`src/rtl/acc_drain.sv`:
```
// Accumulator drain: reads a row range, applies ReLU / rounding shift / int8 saturation per column, streams results.
// Latency: start sampled at cycle T, first out_valid at T+2; 1 row/cycle when out_ready stays high.
// Backpressure: out_ready low freezes the output register and the read pointer; the read is simply repeated.
module acc_drain #(
    parameter int ADDR_W  = 8,
    parameter int SHIFT_W = 5
) (
    input  logic              clk,
    input  logic              rst,
    input  logic              start,
    input  logic [ADDR_W-1:0] base_addr,
    input  logic [ADDR_W:0]   row_count,
    input  logic [SHIFT_W-1:0] shift,
    input  logic              relu_en,
    output logic              busy,
    output logic              done,
    output logic              acc_rd_en,
    output logic [ADDR_W-1:0] acc_rd_addr,
    input  logic [63:0]       acc_rd_data,
    output logic              out_valid,
    input  logic              out_ready,
    output logic [15:0]       out_data,
    output logic [ADDR_W-1:0] out_addr
);
    typedef enum logic [1:0] {IDLE, READ, FLUSH, DONE} state_t;

    state_t               state, state_n;
    logic [ADDR_W-1:0]    rd_ptr;
    logic [ADDR_W:0]      issued;
    logic [ADDR_W:0]      count_q;
    logic [SHIFT_W-1:0]   shift_q;
    logic                 relu_q;
    logic                 load;
    logic                 xfer;

    // 33-bit intermediate keeps x + 2^(sh-1) from overflowing for any int32 input.
    function automatic logic [7:0] requant(input logic [31:0] x,
                                           input logic [SHIFT_W-1:0] sh,
                                           input logic relu);
        logic signed [32:0] v;
        v = {x[31], x};
        if (relu && x[31])
            v = '0;
        if (sh != '0)
            v = (v + (33'sd1 <<< (sh - 1'b1))) >>> sh;
        if (v > 33'sd127)
            requant = 8'h7F;
        else if (v < -33'sd128)
            requant = 8'h80;
        else
            requant = v[7:0];
    endfunction

    always_ff @(posedge clk or posedge rst) begin
        if (rst)
            state <= IDLE;
        else
            state <= state_n;
    end

    always_comb begin
        state_n   = state;
        load      = 1'b0;
        xfer      = out_valid && out_ready;
        busy      = 1'b0;
        done      = 1'b0;
        acc_rd_en = 1'b0;
        case (state)
            IDLE: begin
                if (start)
                    state_n = (row_count == '0) ? DONE : READ;
            end
            READ: begin
                busy      = 1'b1;
                acc_rd_en = 1'b1;
                load      = !out_valid || out_ready;
                if (load && ((issued + 1'b1) == count_q))
                    state_n = FLUSH;
            end
            FLUSH: begin
                busy = 1'b1;
                if (xfer)
                    state_n = DONE;
            end
            DONE: begin
                done    = 1'b1;
                state_n = IDLE;
            end
            default: state_n = IDLE;
        endcase
    end

    assign acc_rd_addr = rd_ptr;

    always_ff @(posedge clk or posedge rst) begin
        if (rst) begin
            rd_ptr    <= '0;
            issued    <= '0;
            count_q   <= '0;
            shift_q   <= '0;
            relu_q    <= 1'b0;
            out_valid <= 1'b0;
            out_data  <= '0;
            out_addr  <= '0;
        end else begin
            if (state == IDLE && start) begin
                rd_ptr  <= base_addr;
                issued  <= '0;
                count_q <= row_count;
                shift_q <= shift;
                relu_q  <= relu_en;
            end
            // A load in the same cycle as a transfer refills the register with no bubble.
            if (load) begin
                out_data  <= {requant(acc_rd_data[63:32], shift_q, relu_q),
                              requant(acc_rd_data[31:0], shift_q, relu_q)};
                out_addr  <= rd_ptr;
                out_valid <= 1'b1;
                rd_ptr    <= rd_ptr + 1'b1;
                issued    <= issued + 1'b1;
            end else if (xfer) begin
                out_valid <= 1'b0;
            end
        end
    end
endmodule

```
`config.mk`:
```
export PLATFORM = ihp-sg13g2
export DESIGN_NAME = acc_drain
export DESIGN_NICKNAME = d
export VERILOG_FILES = /design/src/rtl/acc_drain.sv
export SDC_FILE = /design/constraint.sdc
export NUM_CORES = 1
export LEC_CHECK = 0
export BUFFER_PORTS_ARGS = -buffer_cell sg13g2_buf_2
export CAP_MARGIN = 20
export CELL_PAD_IN_SITES_DETAIL_PLACEMENT = 1
export CELL_PAD_IN_SITES_GLOBAL_PLACEMENT = 2
export CORE_AREA = 18 18 400 213
export DETAILED_ROUTE_END_ITERATION = 12
export DIE_AREA = 0 0 418 231
export PLACE_DENSITY = 0.81
export SYNTH_ARGS = -nofsm -noshare
export SYNTH_HDL_FRONTEND = slang
export SYNTH_SLANG_ARGS = --single-unit
```
`constraint.sdc`:
```
create_clock -name clk -period 4.4 [get_ports clk]
set_input_delay 0.66 -clock clk [delete_from_list [all_inputs] [get_ports clk]]
set_output_delay 0.66 -clock clk [all_outputs]
set_load 0.005 [all_outputs]
```
* Word-level counts from Yosys, hierarchy flattened *
Cells that the tools add are included.

word-level totals
  register bits after elaboration = 59
  bits of input ports = 91
  output and inout bits = 36
  logic and storage cells = 69

cells by class
  add/subtract/negate cells = 5
  magnitude comparators = 4
  equality and inequality tests = 7
  shifts and indexed selects = 3
  mux-type cells = 27
  reduce and logical (&&, ||, !) cells = 14

operators by type and width
  cell                                                            count
  two-way mux 33 bit                                              8
  adder 33 bit                                                    2
  greater-than comparator 33 x 8 -> 1 bit, second input constant  2
  less-than comparator 33 x 8 -> 1 bit, second input constant     2
  >>> shifter 33 x 5 -> 33 bit                                    2
  two-way mux 8 bit                                               6
  <<< shifter 2 x 5 -> 33 bit, first input constant               1
  two-way mux 9 bit                                               2
  adder 9 x 1 -> 9 bit, second input constant                     1
  == test 9 bit                                                   1
  logical NOT 9 bit                                               1
  adder 8 x 1 -> 8 bit, second input constant                     1
  two-way mux 2 bit                                               4
  case mux 2 bit (4 select lines)                                 1
  two-way mux 1 bit                                               6
  != test 2 bit, second input constant                            3
  logical AND 1 bit                                               5
  nonzero test 5 bit                                              1
  subtractor 5 x 1 -> 5 bit, second input constant                1
  == test 2 bit, second input constant                            2
  nonzero test 2 bit                                              2
  AND reduction 3 bit                                             1
  == test 2 x 1 -> 1 bit, second input constant                   1
  logical NOT 2 bit                                               1
  other kinds (3)                                                 3

* Depth between registers and ports, before layout *
Gate-level depths: netlist of run 1.

  depth in word-level cells = 11
  depth in mapped cells = 27
  mapped depth without buffers = 17

* Least setup slack after synthesis of run 1 *
Ideal clock, no wire load.

  path type = input-to-reg
  start point = input acc_rd_data[63]
  end point = register out_data[10]
  arrival time = 3.265 ns
  required time = 4.273 ns
  slack = 1.008 ns
  stages on the path = 26
  path buffers = 9
  cell sequence = buf_2 nand2_1 buf_4 and3_2 buf_1 nand4_1 a221oi_1 buf_2 nand2_1 a221oi_1 buf_2 o21ai_1 buf_2 and3_1 or4_1 buf_2 nor2_1 a221oi_1 buf_2 a221oi_1 and4_1 nand3_1 nor4_2 a21oi_1 buf_4 o21ai_1

on the way
  cells in the longest elaborated chain, start to end = 10
  elaborated cells on any way between the ends = 11

ends and longest elaborated chain
  item                                  RTL line  text
  start: declaration                    19        input logic [63:0] acc_rd_data,
  logical AND 1 bit                     42        if (relu && x[31])
  two-way mux 33 bit (*)                42
  two-way mux 33 bit (*)                114       if (load) begin
  adder 33 bit                          45        v = (v + (33'sd1 <<< (sh - 1'b1))) >>> sh;
  >>> shifter 33 x 5 -> 33 bit          45
  two-way mux 33 bit (*)                44        if (sh != '0)
  two-way mux 33 bit (*)                114
  less-than comparator 33 x 8 -> 1 bit  48        else if (v < -33'sd128)
  two-way mux 8 bit                     48
  two-way mux 8 bit (*)                 46        if (v > 33'sd127)
  end signal: assignment                115       out_data <= {requant(acc_rd_data[63:32], shift_q, relu_q),
  end: declaration                      22        output logic [15:0] out_data,

Mark *: on every way between the ends. The rest lies on a longest branch, timed or not. The select of a mux whose other input is x is not followed.
A chain may end at the register's enable or synchronous reset.

* Worst setup path in the final report of run 1 *
  start point = input acc_rd_data[31]
  end point = register out_data[6]

Same word-level chain as after synthesis.

==> metrics.txt, run 1 <==
Slew @ Worst Pin=0.502 ns; Worst Path Max Fanout=7; Syn Inst Count=2497; final slew viol count=0; synthesized cell area=28200 sq um; largest family of logic cells by synthesized area=simple AND/OR/NAND/NOR gates; area grow syn2layout=7.31%; via/cell ratio=7.38; share of cells above drive strength 1=0.0917; number of fill cells=5762; Hold Violations, Final=0; Die ar.=96600 sq um; TritonRoute pass-1 iters=5; Peak Freq=229 MHz; worst path cell trace=buf_2 > nand2_1 > buf_1 > nand2_1 > nor2_1 > a22oi_1 > and4_1 > nand3b_1 > a21oi_1 > buf_4 > a21oi_1 > xnor2_1 > a221oi_1 > nand2b_1 > nand4_1 > a21oi_1 > nand3_1 > nor4_1 > a21oi_1 > buf_4 > a22oi_1; arrival time worst endpoint=4.46 ns; Tot GR Track Use=0.149; post-synthesis xor/xnor area fraction=0.0715; period utilization=0.993; Worst path max stage delay=0.43 ns; Post-DRT Antenna Nets=0; routed len/inst=42.7 um; largest cells by area after synthesis=dfrbpq_1 10%, o21ai_1 7.5%, nand2_1 6.6%; DIE WIDTH=418 um; Die H=231 um; vias in the first global route=20900; Fin Hold WS=0.278 ns; Tmin final=4.37 ns; average size of a mapped cell=11.3 sq um; mux contribution to synthesized area=0.0974; Slowest-stage cell, CP=nand3b_1; r2r worst-path depth=21; most frequent cells in the layout=365 x buf_1, 256 x nand2_1, 234 x o21ai_1; worst vdd ir=7.21 mV; grt ovf=0; max_slew headroom=0.800; CP Data Required Time=4.49 ns; non-filler cells, final=2716; Root Buffer Master=buf_16; Inst Count DP=2645; dominant cell type by area after synthesis=dfrbpq_1; via count=20000; Crit path top cell by count=a21oi_1; status=finished clean; max-fanout violation count=0; FF-to-FF setup slack=0.05 ns; Layout Nets=2804; Hold Crit Start=out_addr[3]; compound-cell area share of the yosys netlist=0.237; H-Tree Depth=4; core area=73600 sq um; Synth top area share=0.102; Pwr per Cell Area=310 nW/um^2; simple-gate portion of the synthesized area=0.349; critical path class=in2reg; Initial DRC Count=1725; total leakage power=2560 nW; CTS Buffer Depth=3; Detailed Place HPWL=99.4 mm; Post-CTS Hold Buffers=0; # diodes=0; IO Port Bufs=126; crit end category=register; Total Wirelength=116 mm; Seq/Total Area, Yosys=0.102; IO Pins=127; crit path launch=acc_rd_data[31]; first-pass GRT wire length=166 mm; Max Cap Viol=0; syn_nets=2588; worst r2r src=relu_q; clock latency on the worst-skew pair=0.23 ns; startpoint types=input port; CTS tree=built; row cnt=51; largest net degree at the start of global routing=9; Worst setup endpoint=out_data[6]; Remaining DRCs=0; Hold/Removal Path Class=reg2reg; clk_skew=0.00303 ns; # setup viols final=0; initial core utilization=0.383; Final Core Density=0.411; CTS clk-pin slew, worst paths=0.02 ns; commonest non-fill, non-tap cell in the layout=buf_1; Tap Count=0; GPL Wtd Cong=0.659; initial antenna violation count=0; Synth cell types=40; synthesized flop and latch total=59; CTS Buf Count=25; yosys synthesis warning count=1; RR Endpoint=out_data[6]; clk sinks=59
## sequential cells by signal, summed over array words and instances, names as in the netlist
register     count
acc_rd_addr      8
count_q          9
issued           9
out_addr         8
out_data        16
out_valid        1
relu_q           1
shift_q          5
state            2
## routing by layer
| layer | part of all wire | routed length (um) | global-route usage | vias up |
|---|---|---|---|---|
| Metal1 | - | - | - | 9258 |
| Metal2 | 0.39 | 44700 | 0.274 | 9742 |
| Metal3 | 0.53 | 61600 | 0.294 | 889 |
| Metal4 | 0.043 | 4980 | 0.00495 | 160 |
| Metal5 | 0.041 | 4720 | 0.0187 | - |
## power by group
group	switching, mW	internal [mW]
clock	0.258	0.827
sequential	0.143	1.04
combinational	4.64	2.47
## worst min-delay path by stage
stage / end / slack [ns] / depth (start not counted)
2_1_floorplan: out_addr[1] / 0.27 / 2
3_3_place_gp: out_addr[3] / 0.27 / 2
3_5_place_dp: out_addr[3] / 0.28 / 2
4_1_cts: out_addr[3] / 0.28 / 2
5_1_grt: out_data[7] / 0.30 / 2
6_report: out_addr[3] / 0.28 / 2
## metrics by stage
| step | cell area, sq um | setup WS, ns | setup TNS (ns) | total power, mW |
|---|---|---|---|---|
| floorplan | 28200 | 1.01 | 0 | 5.69 |
| global placement | 28700 | -0.207 | -1.40 | 7.74 |
| detailed placement | 28700 | -0.287 | -2.77 | 7.88 |
| CTS | 29900 | 0.0794 | 0 | 9.00 |
| global route | 30300 | -0.0326 | -0.176 | 9.74 |
| finish | 30300 | 0.0330 | 0 | 9.38 |
## critical path, delay by kind of cell
family                 cells  cell delay, ns
AO/OA/AOI/OAI              7            1.34
XOR/XNOR                   1            0.16
buffers and inverters      4            0.62
AND/OR/NAND/NOR            9            1.66
## cell usage after synthesis (all sizes together)
master    n
and3     20
buf     364
or2      56
xor2     40
inv      79
and4     14
nor4     45
nand2b   56
a21o     56
nor3     91
a221oi   88
nor2    219
or4      17
mux2     80
or3      20
dfrbpq   59
a22oi    75
a21oi   192
o21ai   234
and2     73
nand3b   26
nand4    62
nand2   261
mux4     34
nor2b    31
nand3   106
xnor2    99
## what timing repair did
item,CTS,global route
setup endpoints to repair,7,14
cloned,0,0
pin swaps,1,15
gates resized for setup,0,7
setup buffers,1,40
## logic make-up (layout without fill, tap and decap cells)
family,Yosys count,in the layout
buffers and inverters,443,662
AO/OA/AOI/OAI,645,645
XOR/XNOR,139,139
flip-flops,59,59
multiplexers,114,114
AND/OR/NAND/NOR,1097,1097
## cell type report
| cell class | count | area (sq um) | area share |
|---|---|---|---|
| multi-input combinational | 1995 | 21300 | 0.704 |
| clock inverter | 5 | 27.2 | 0.000899 |
| sequential | 59 | 2890 | 0.0955 |
| clock buffer | 25 | 1130 | 0.0375 |
| inverter | 79 | 434 | 0.0143 |
| timing repair buffer | 553 | 4480 | 0.148 |
No activity file was read; power rests on OpenSTA's default activity.
==> run 2, diff against run 1 <==
CELL_PAD_IN_SITES_GLOBAL_PLACEMENT = 1   (was 2)
CORE_AREA = 18 18 359 192   (was 18 18 400 213)
DIE_AREA = 0 0 377 210   (was 0 0 418 231)
==> run 2 against run 1 <==
Net effect:
- the run now ends with max-fanout violations unresolved
- sequential power hardly changed
- via count is 0.37% higher
- register-to-register slack better by 0.03 ns
- clock skew is 0.0092 ns higher
- count of clock-buffer cells in the layout is 8 lower
- critical path depth is 3 higher
- final area is 3.2% lower
- power is 8.1% lower
- clock power is 29% lower
- critical endpoint is now out_data[11]
- largest cell class unchanged
==> metrics.txt, run 2 (same netlist as run 1, synthesis figures left out) <==
failing checks=max-fanout violations; Largest Register=out_data; clock latency on the worst-skew pair=0.22 ns (about the same); IO Port Bufs=126 (unchanged); initial core utilization=0.487 (+0.104); pre-CTS setup slack=-0.116 ns (+0.171 ns); Layout Nets=2713 (-3.2%); final setup TNS=0 ns (unchanged); sequential group share of total power=0.140 (+0.014); Worst Path Max Fanout=8 (+1); Pwr per Cell Area=294 nW/um^2 (-5.0%); Root Buffer Master=buf_16; DIE WIDTH=377 um (-9.8%); clk sinks=59 (unchanged); CP Data Required Time=4.48 ns (about the same); via/cell ratio=7.67 (+3.9%); largest net degree at the start of global routing=17 (+8); CTS clk-pin slew, worst paths=0.02 ns (about the same); switching share of total power=0.540 (+0.00215); Post-CTS Hold Buffers=0 (unchanged); commonest non-fill, non-tap cell in the layout=buf_1; Hold Violations, Final=0 (unchanged); worst vdd ir=7.17 mV (-0.54%); Tap Count=0 (unchanged); Tot GR Track Use=0.158 (+0.00880); via count=20100 (+0.37%); internal power=3.97 mW (-8.5%); max-fanout violation count=1 (+1); # diodes=0 (unchanged); Slew @ Worst Pin=0.490 ns (-0.0115 ns); H-Tree Depth=4 (unchanged); critical path class=reg2reg; net switching power=4.65 mW (-7.7%); area grow syn2layout=3.86%; GPL Wtd Cong=0.664 (+0.71%); Max Cap Viol=0 (unchanged); Peak Freq=231 MHz (+0.99%); share of cells above drive strength 1=0.0933 (+0.00165); startpoint types=register; Hold/Removal Path Class=reg2reg; final slew viol count=0 (unchanged); Largest register FFs=16 (unchanged); # setup viols final=0 (unchanged); CTS Buffer Depth=2 (-1); status=complete, but fails checks; Die H=210 um (-9.1%); first-pass GRT wire length=146 mm (-12%); Clock power frac=0.089 (-0.027); vias in the first global route=19300 (-7.6%); combinational share of power=0.770 (+0.012); Die ar.=79200 sq um (-18%); top flop regs=out_data (16), count_q (9), issued (9); arrival time worst endpoint=4.40 ns (-0.06 ns); initial antenna violation count=0 (unchanged); Tmin final=4.32 ns (-0.0429 ns); Detailed Place HPWL=83.6 mm (-16%); Post-DRT Antenna Nets=0 (unchanged); row cnt=45 (-12%); Final WS setup=0.0758 ns (+0.0429 ns); total power=8.62 mW (-8.1%); grt ovf=0 (unchanged); routed len/inst=38.5 um (-9.9%); total leakage power=1620 nW (-37%); clk_skew=0.0122 ns (+0.00920 ns); Final Core Density=0.506 (+0.0946); most frequent cells in the layout=292 x buf_1, 256 x nand2_1, 234 x o21ai_1; max_slew headroom=0.804 (+0.00458); Initial DRC Count=1850 (+7.2%); CTS Buf Count=17 (-32%); TritonRoute pass-1 iters=5 (unchanged); CTS tree=built; crit end category=register; IO Pins=127 (unchanged); Total Wirelength=101 mm (-13%); core area=57900 sq um (-21%); period utilization=0.983 (-0.00975); Remaining DRCs=0 (unchanged)
run 2: changes by cell type in the layout (fill, tap and decap cells not counted), moves of 2 or more:
cell	delta
buf_1	-73
buf_4	-11
buf_16	-8
nor2b_1	-4
nor2b_2	+4
nor3_1	-4
nor3_2	+4
dfrbpq_1	-2
dfrbpq_2	+2
run 2: path summary, 6_finish.rpt:
path / from / slack, ns / to / cells past startpoint
max reg2reg: shift_q[1] / 0.08 / out_data[11] / 24
max: shift_q[1] / 0.08 / out_data[11] / 24
min reg2reg: out_addr[4] / 0.29 / out_addr[4] / 2
max in group asynchronous: rst / 2.55 / acc_rd_addr[3] / 6
min in group asynchronous: rst / 0.73 / issued[5] / 2
min: out_addr[4] / 0.29 / out_addr[4] / 2
run 2: layout make-up:
cell class,count,area [sq um]
sequential,59,2890
inverter,79,435
clock buffer,17,771
clock inverter,5,27.2
fill,4567,28600
timing repair buffer,470,3800
multi-input combinational,1995,21400
run 2: timing repair:
action	in CTS	in global routing
hold endpoints to repair	0	0
gates cloned	0	0
setup buffers	5	38
pin swaps	2	22
endpoints found under the setup margin	7	14
gates resized for setup	0	29
run 2: power by group through the flow:
stage / clock network (mW) / logic (mW) / registers [mW]
final: 0.771 / 6.64 / 1.21
after global routing: 0.800 / 6.97 / 1.23
after CTS: 0.777 / 6.25 / 1.20
after detailed placement: 0 / 6.20 / 1.20
after global placement: 0 / 6.05 / 1.19
after floorplan: 0 / 4.57 / 1.11
run 2: critical path, cell delays in order (launching register included):
cell	delay, ns
dfrbpq_1	0.31
buf_2	0.19
buf_1	0.19
or2_2	0.20
buf_2	0.20
buf_1	0.17
a21oi_1	0.10
nor4_2	0.21
nor2_1	0.13
o21ai_1	0.14
a21oi_2	0.21
buf_1	0.12
o21ai_1	0.12
nand4_1	0.21
a221oi_1	0.32
buf_1	0.22
mux2_1	0.15
a22oi_1	0.14
or2_1	0.15
nor4_1	0.15
a21oi_1	0.12
o21ai_1	0.12
buf_1	0.16
or2_1	0.11
o21ai_1	0.06
run 2: per-layer routing:
layer   up-vias  wire [um]  GRT usage
Metal5        -       1690    0.00577
Metal4      114       8430     0.0115
Metal3     1383      47900      0.273
Metal2     9550      43000      0.349
Metal1     9077          -          -
run 2: through the flow:
stage | hold slack (ns) | instance area [sq um] | instances
floorplan | 0.270 | 28200 | 2497
global route | 0.312 | 29300 | 2625
finish | 0.291 | 29300 | 2625
detailed placement | 0.276 | 28000 | 2560
global placement | 0.271 | 28000 | 2560
CTS | 0.288 | 28900 | 2587
==> run 3, diff against run 2 <==
REMOVE_ABC_BUFFERS = 1   (was default)
==> run 3 against run 2 <==
Net effect:
- the flow still finishes with violations (max-fanout violations)
- via count decreased by 0.94%
- routed wire length decreased by 3.4%
- combinational power decreased by 2%
- sequential share of layout area decreased by 0.058 points
==> metrics.txt, run 3 (same netlist as run 1, synthesis figures left out) <==
clock latency on the worst-skew pair=0.22 ns (about the same); Initial DRC Count=1862 (+0.65%); crit end category=register; multi-input logic area=21400 sq um (about the same); core area=57900 sq um (unchanged); CTS Buffer Depth=2 (unchanged); crit path launch=acc_rd_data[63]; via count=19900 (-0.94%); Die H=210 um (unchanged); worst r2r src=shift_q[1]; H-Tree Depth=4 (unchanged); CTS Buf Count=17 (unchanged); CTS tree=built; Worst Path Max Fanout=8 (unchanged); combinational share of power=0.769 (about the same); startpoint types=input port; Clock power frac=0.090 (about the same); Remaining DRCs=0 (unchanged); max-fanout violation count=1 (unchanged); Hold Crit Start=out_addr[7]; failing checks=max-fanout violations; Detailed Place HPWL=81.2 mm (-2.9%); share of cells above drive strength 1=0.0907 (-0.00266); Peak Freq=233 MHz (+0.54%); DIE WIDTH=377 um (unchanged); Tap Count=0 (unchanged); Die ar.=79200 sq um (unchanged); Total Wirelength=97.6 mm (-3.4%); Metal2 Routed Length=43.1 mm (+0.27%); max_slew headroom=0.827 (+0.0224); Metal3 wire length=45.1 mm (-5.9%); register area=2890 sq um (about the same); Final WS setup=0.0990 ns (+0.0232 ns); top flop regs=out_data (16), count_q (9), issued (9); commonest non-fill, non-tap cell in the layout=buf_1; FF-to-FF setup slack=0.12 ns (+0.04 ns); critical path class=in2reg; status=complete, but fails checks; Hold EP=out_addr[7]; TritonRoute pass-1 iters=5 (unchanged); clk_skew=0.00825 ns (-0.00398 ns); area grow syn2layout=4.41%; via/cell ratio=7.53 (-1.8%); RR Endpoint=out_data[9]; Metal4 wire length=8.22 mm (-2.5%); pre-CTS setup slack=-0.151 ns (-0.0345 ns); Hold Violations, Final=0 (unchanged); Slew @ Worst Pin=0.434 ns (-0.0562 ns); IO Pins=127 (unchanged); worst vdd ir=9.94 mV (+39%); number of fill cells=4620 (+1.2%); internal power=3.96 mW (-0.27%); first-pass GRT wire length=142 mm (-3.0%); Max Cap Viol=0 (unchanged); Tmin final=4.30 ns (-0.0232 ns); largest net degree at the start of global routing=17 (unchanged); CP Data Required Time=4.48 ns (about the same); most frequent cells in the layout=313 x buf_1, 258 x nand2_1, 234 x o21ai_1; Largest register FFs=16 (unchanged); switching share of total power=0.533 (-0.00621); clk sinks=59 (unchanged); initial core utilization=0.487 (unchanged); r2r worst-path depth=23 (-4.2%); final slew viol count=0 (unchanged); initial antenna violation count=0 (unchanged); CTS clk-pin slew, worst paths=0.02 ns (about the same); routed len/inst=36.9 um (-4.2%); Tot GR Track Use=0.152 (-0.00558); # diodes=0 (unchanged); total leakage power=1600 nW (-1.4%); net switching power=4.52 mW (-2.7%); Largest Register=out_data; Fin Hold WS=0.278 ns (-0.0128 ns); Root Buffer Master=buf_16; period utilization=0.977 (-0.00527); Pwr per Cell Area=288 nW/um^2 (-2.1%); GPL Wtd Cong=0.627 (-5.5%); grt ovf=0 (unchanged); # setup viols final=0 (unchanged); arrival time worst endpoint=4.38 ns (-0.02 ns); Hold Path Depth=2 (unchanged); row cnt=45 (unchanged); vias in the first global route=18900 (-1.7%); Post-DRT Antenna Nets=0 (unchanged); IO Port Bufs=126 (unchanged); Post-CTS Hold Buffers=0 (unchanged); Layout Nets=2735 (+0.81%); sequential group share of total power=0.141 (about the same); Hold/Removal Path Class=reg2reg
## run 3: power by group through the flow
| stage | registers [mW] | clock network [mW] | logic, mW |
|---|---|---|---|
| after floorplan | 1.35 | 0 | 3.79 |
| after global placement | 1.18 | 0 | 6.01 |
| after detailed placement | 1.19 | 0 | 6.15 |
| after CTS | 1.19 | 0.770 | 6.20 |
| after global routing | 1.21 | 0.791 | 6.88 |
| final | 1.19 | 0.765 | 6.53 |
## run 3: layout make-up
cell class,count,share of cell area
multi-input combinational,1995,0.725
timing repair buffer,492,0.135
sequential,59,0.0982
clock buffer,17,0.0262
inverter,79,0.0147
clock inverter,5,0.000924
## run 3: worst max-delay path, stage by stage
cell	delay, ns
buf_2	0.11
nand2_1	0.16
buf_1	0.21
buf_2	0.16
buf_1	0.22
nand4_1	0.29
o21ai_1	0.16
a22oi_1	0.11
nor2_1	0.25
o21ai_1	0.12
and2_1	0.11
nor2_1	0.10
buf_1	0.20
buf_1	0.18
nand3_1	0.15
nand4_1	0.07
a221oi_1	0.07
nor4_1	0.25
nand4_1	0.15
o21ai_1	0.27
buf_2	0.20
or2_1	0.12
o21ai_1	0.06
## run 3: how the worst max path moves through the flow
stage / slack [ns] / cells after the start / endpoint
after floorplan: -1.15 / 17 / out_data[10]
after global placement: 0.02 / 19 / out_data[14]
after detailed placement: -0.15 / 19 / out_data[9]
after CTS: 0.03 / 21 / out_data[9]
after global routing: -0.04 / 21 / out_data[6]
final: 0.1 / 23 / out_data[9]
## run 3: per-layer routing
metal   vias to the layer above  global-route usage  part of all wire
Metal5                        -             0.00487             0.013
Metal3                     1191               0.256              0.46
Metal2                     9525               0.347              0.44
Metal4                      103              0.0114             0.084
Metal1                     9115                   -                 -
## run 3: stage by stage
step                area, sq um  utilization  total power [mW]  std cells  setup TNS, ns
floorplan                 24600            -              5.14       2133         -15.38
global placement          28200        0.486              7.19       2575              0
detailed placement        28200        0.486              7.34       2575          -1.15
CTS                       29000        0.501              8.16       2601              0
global route              29400        0.509              8.89       2647         -0.150
finish                    29400        0.509              8.48       2647              0
## run 3: timing repair
action / in CTS / in global routing
gates resized for setup: 2 / 15
setup buffers: 4 / 46
endpoints found under the setup margin: 7 / 14
pin swaps: 3 / 25
gates cloned: 0 / 0
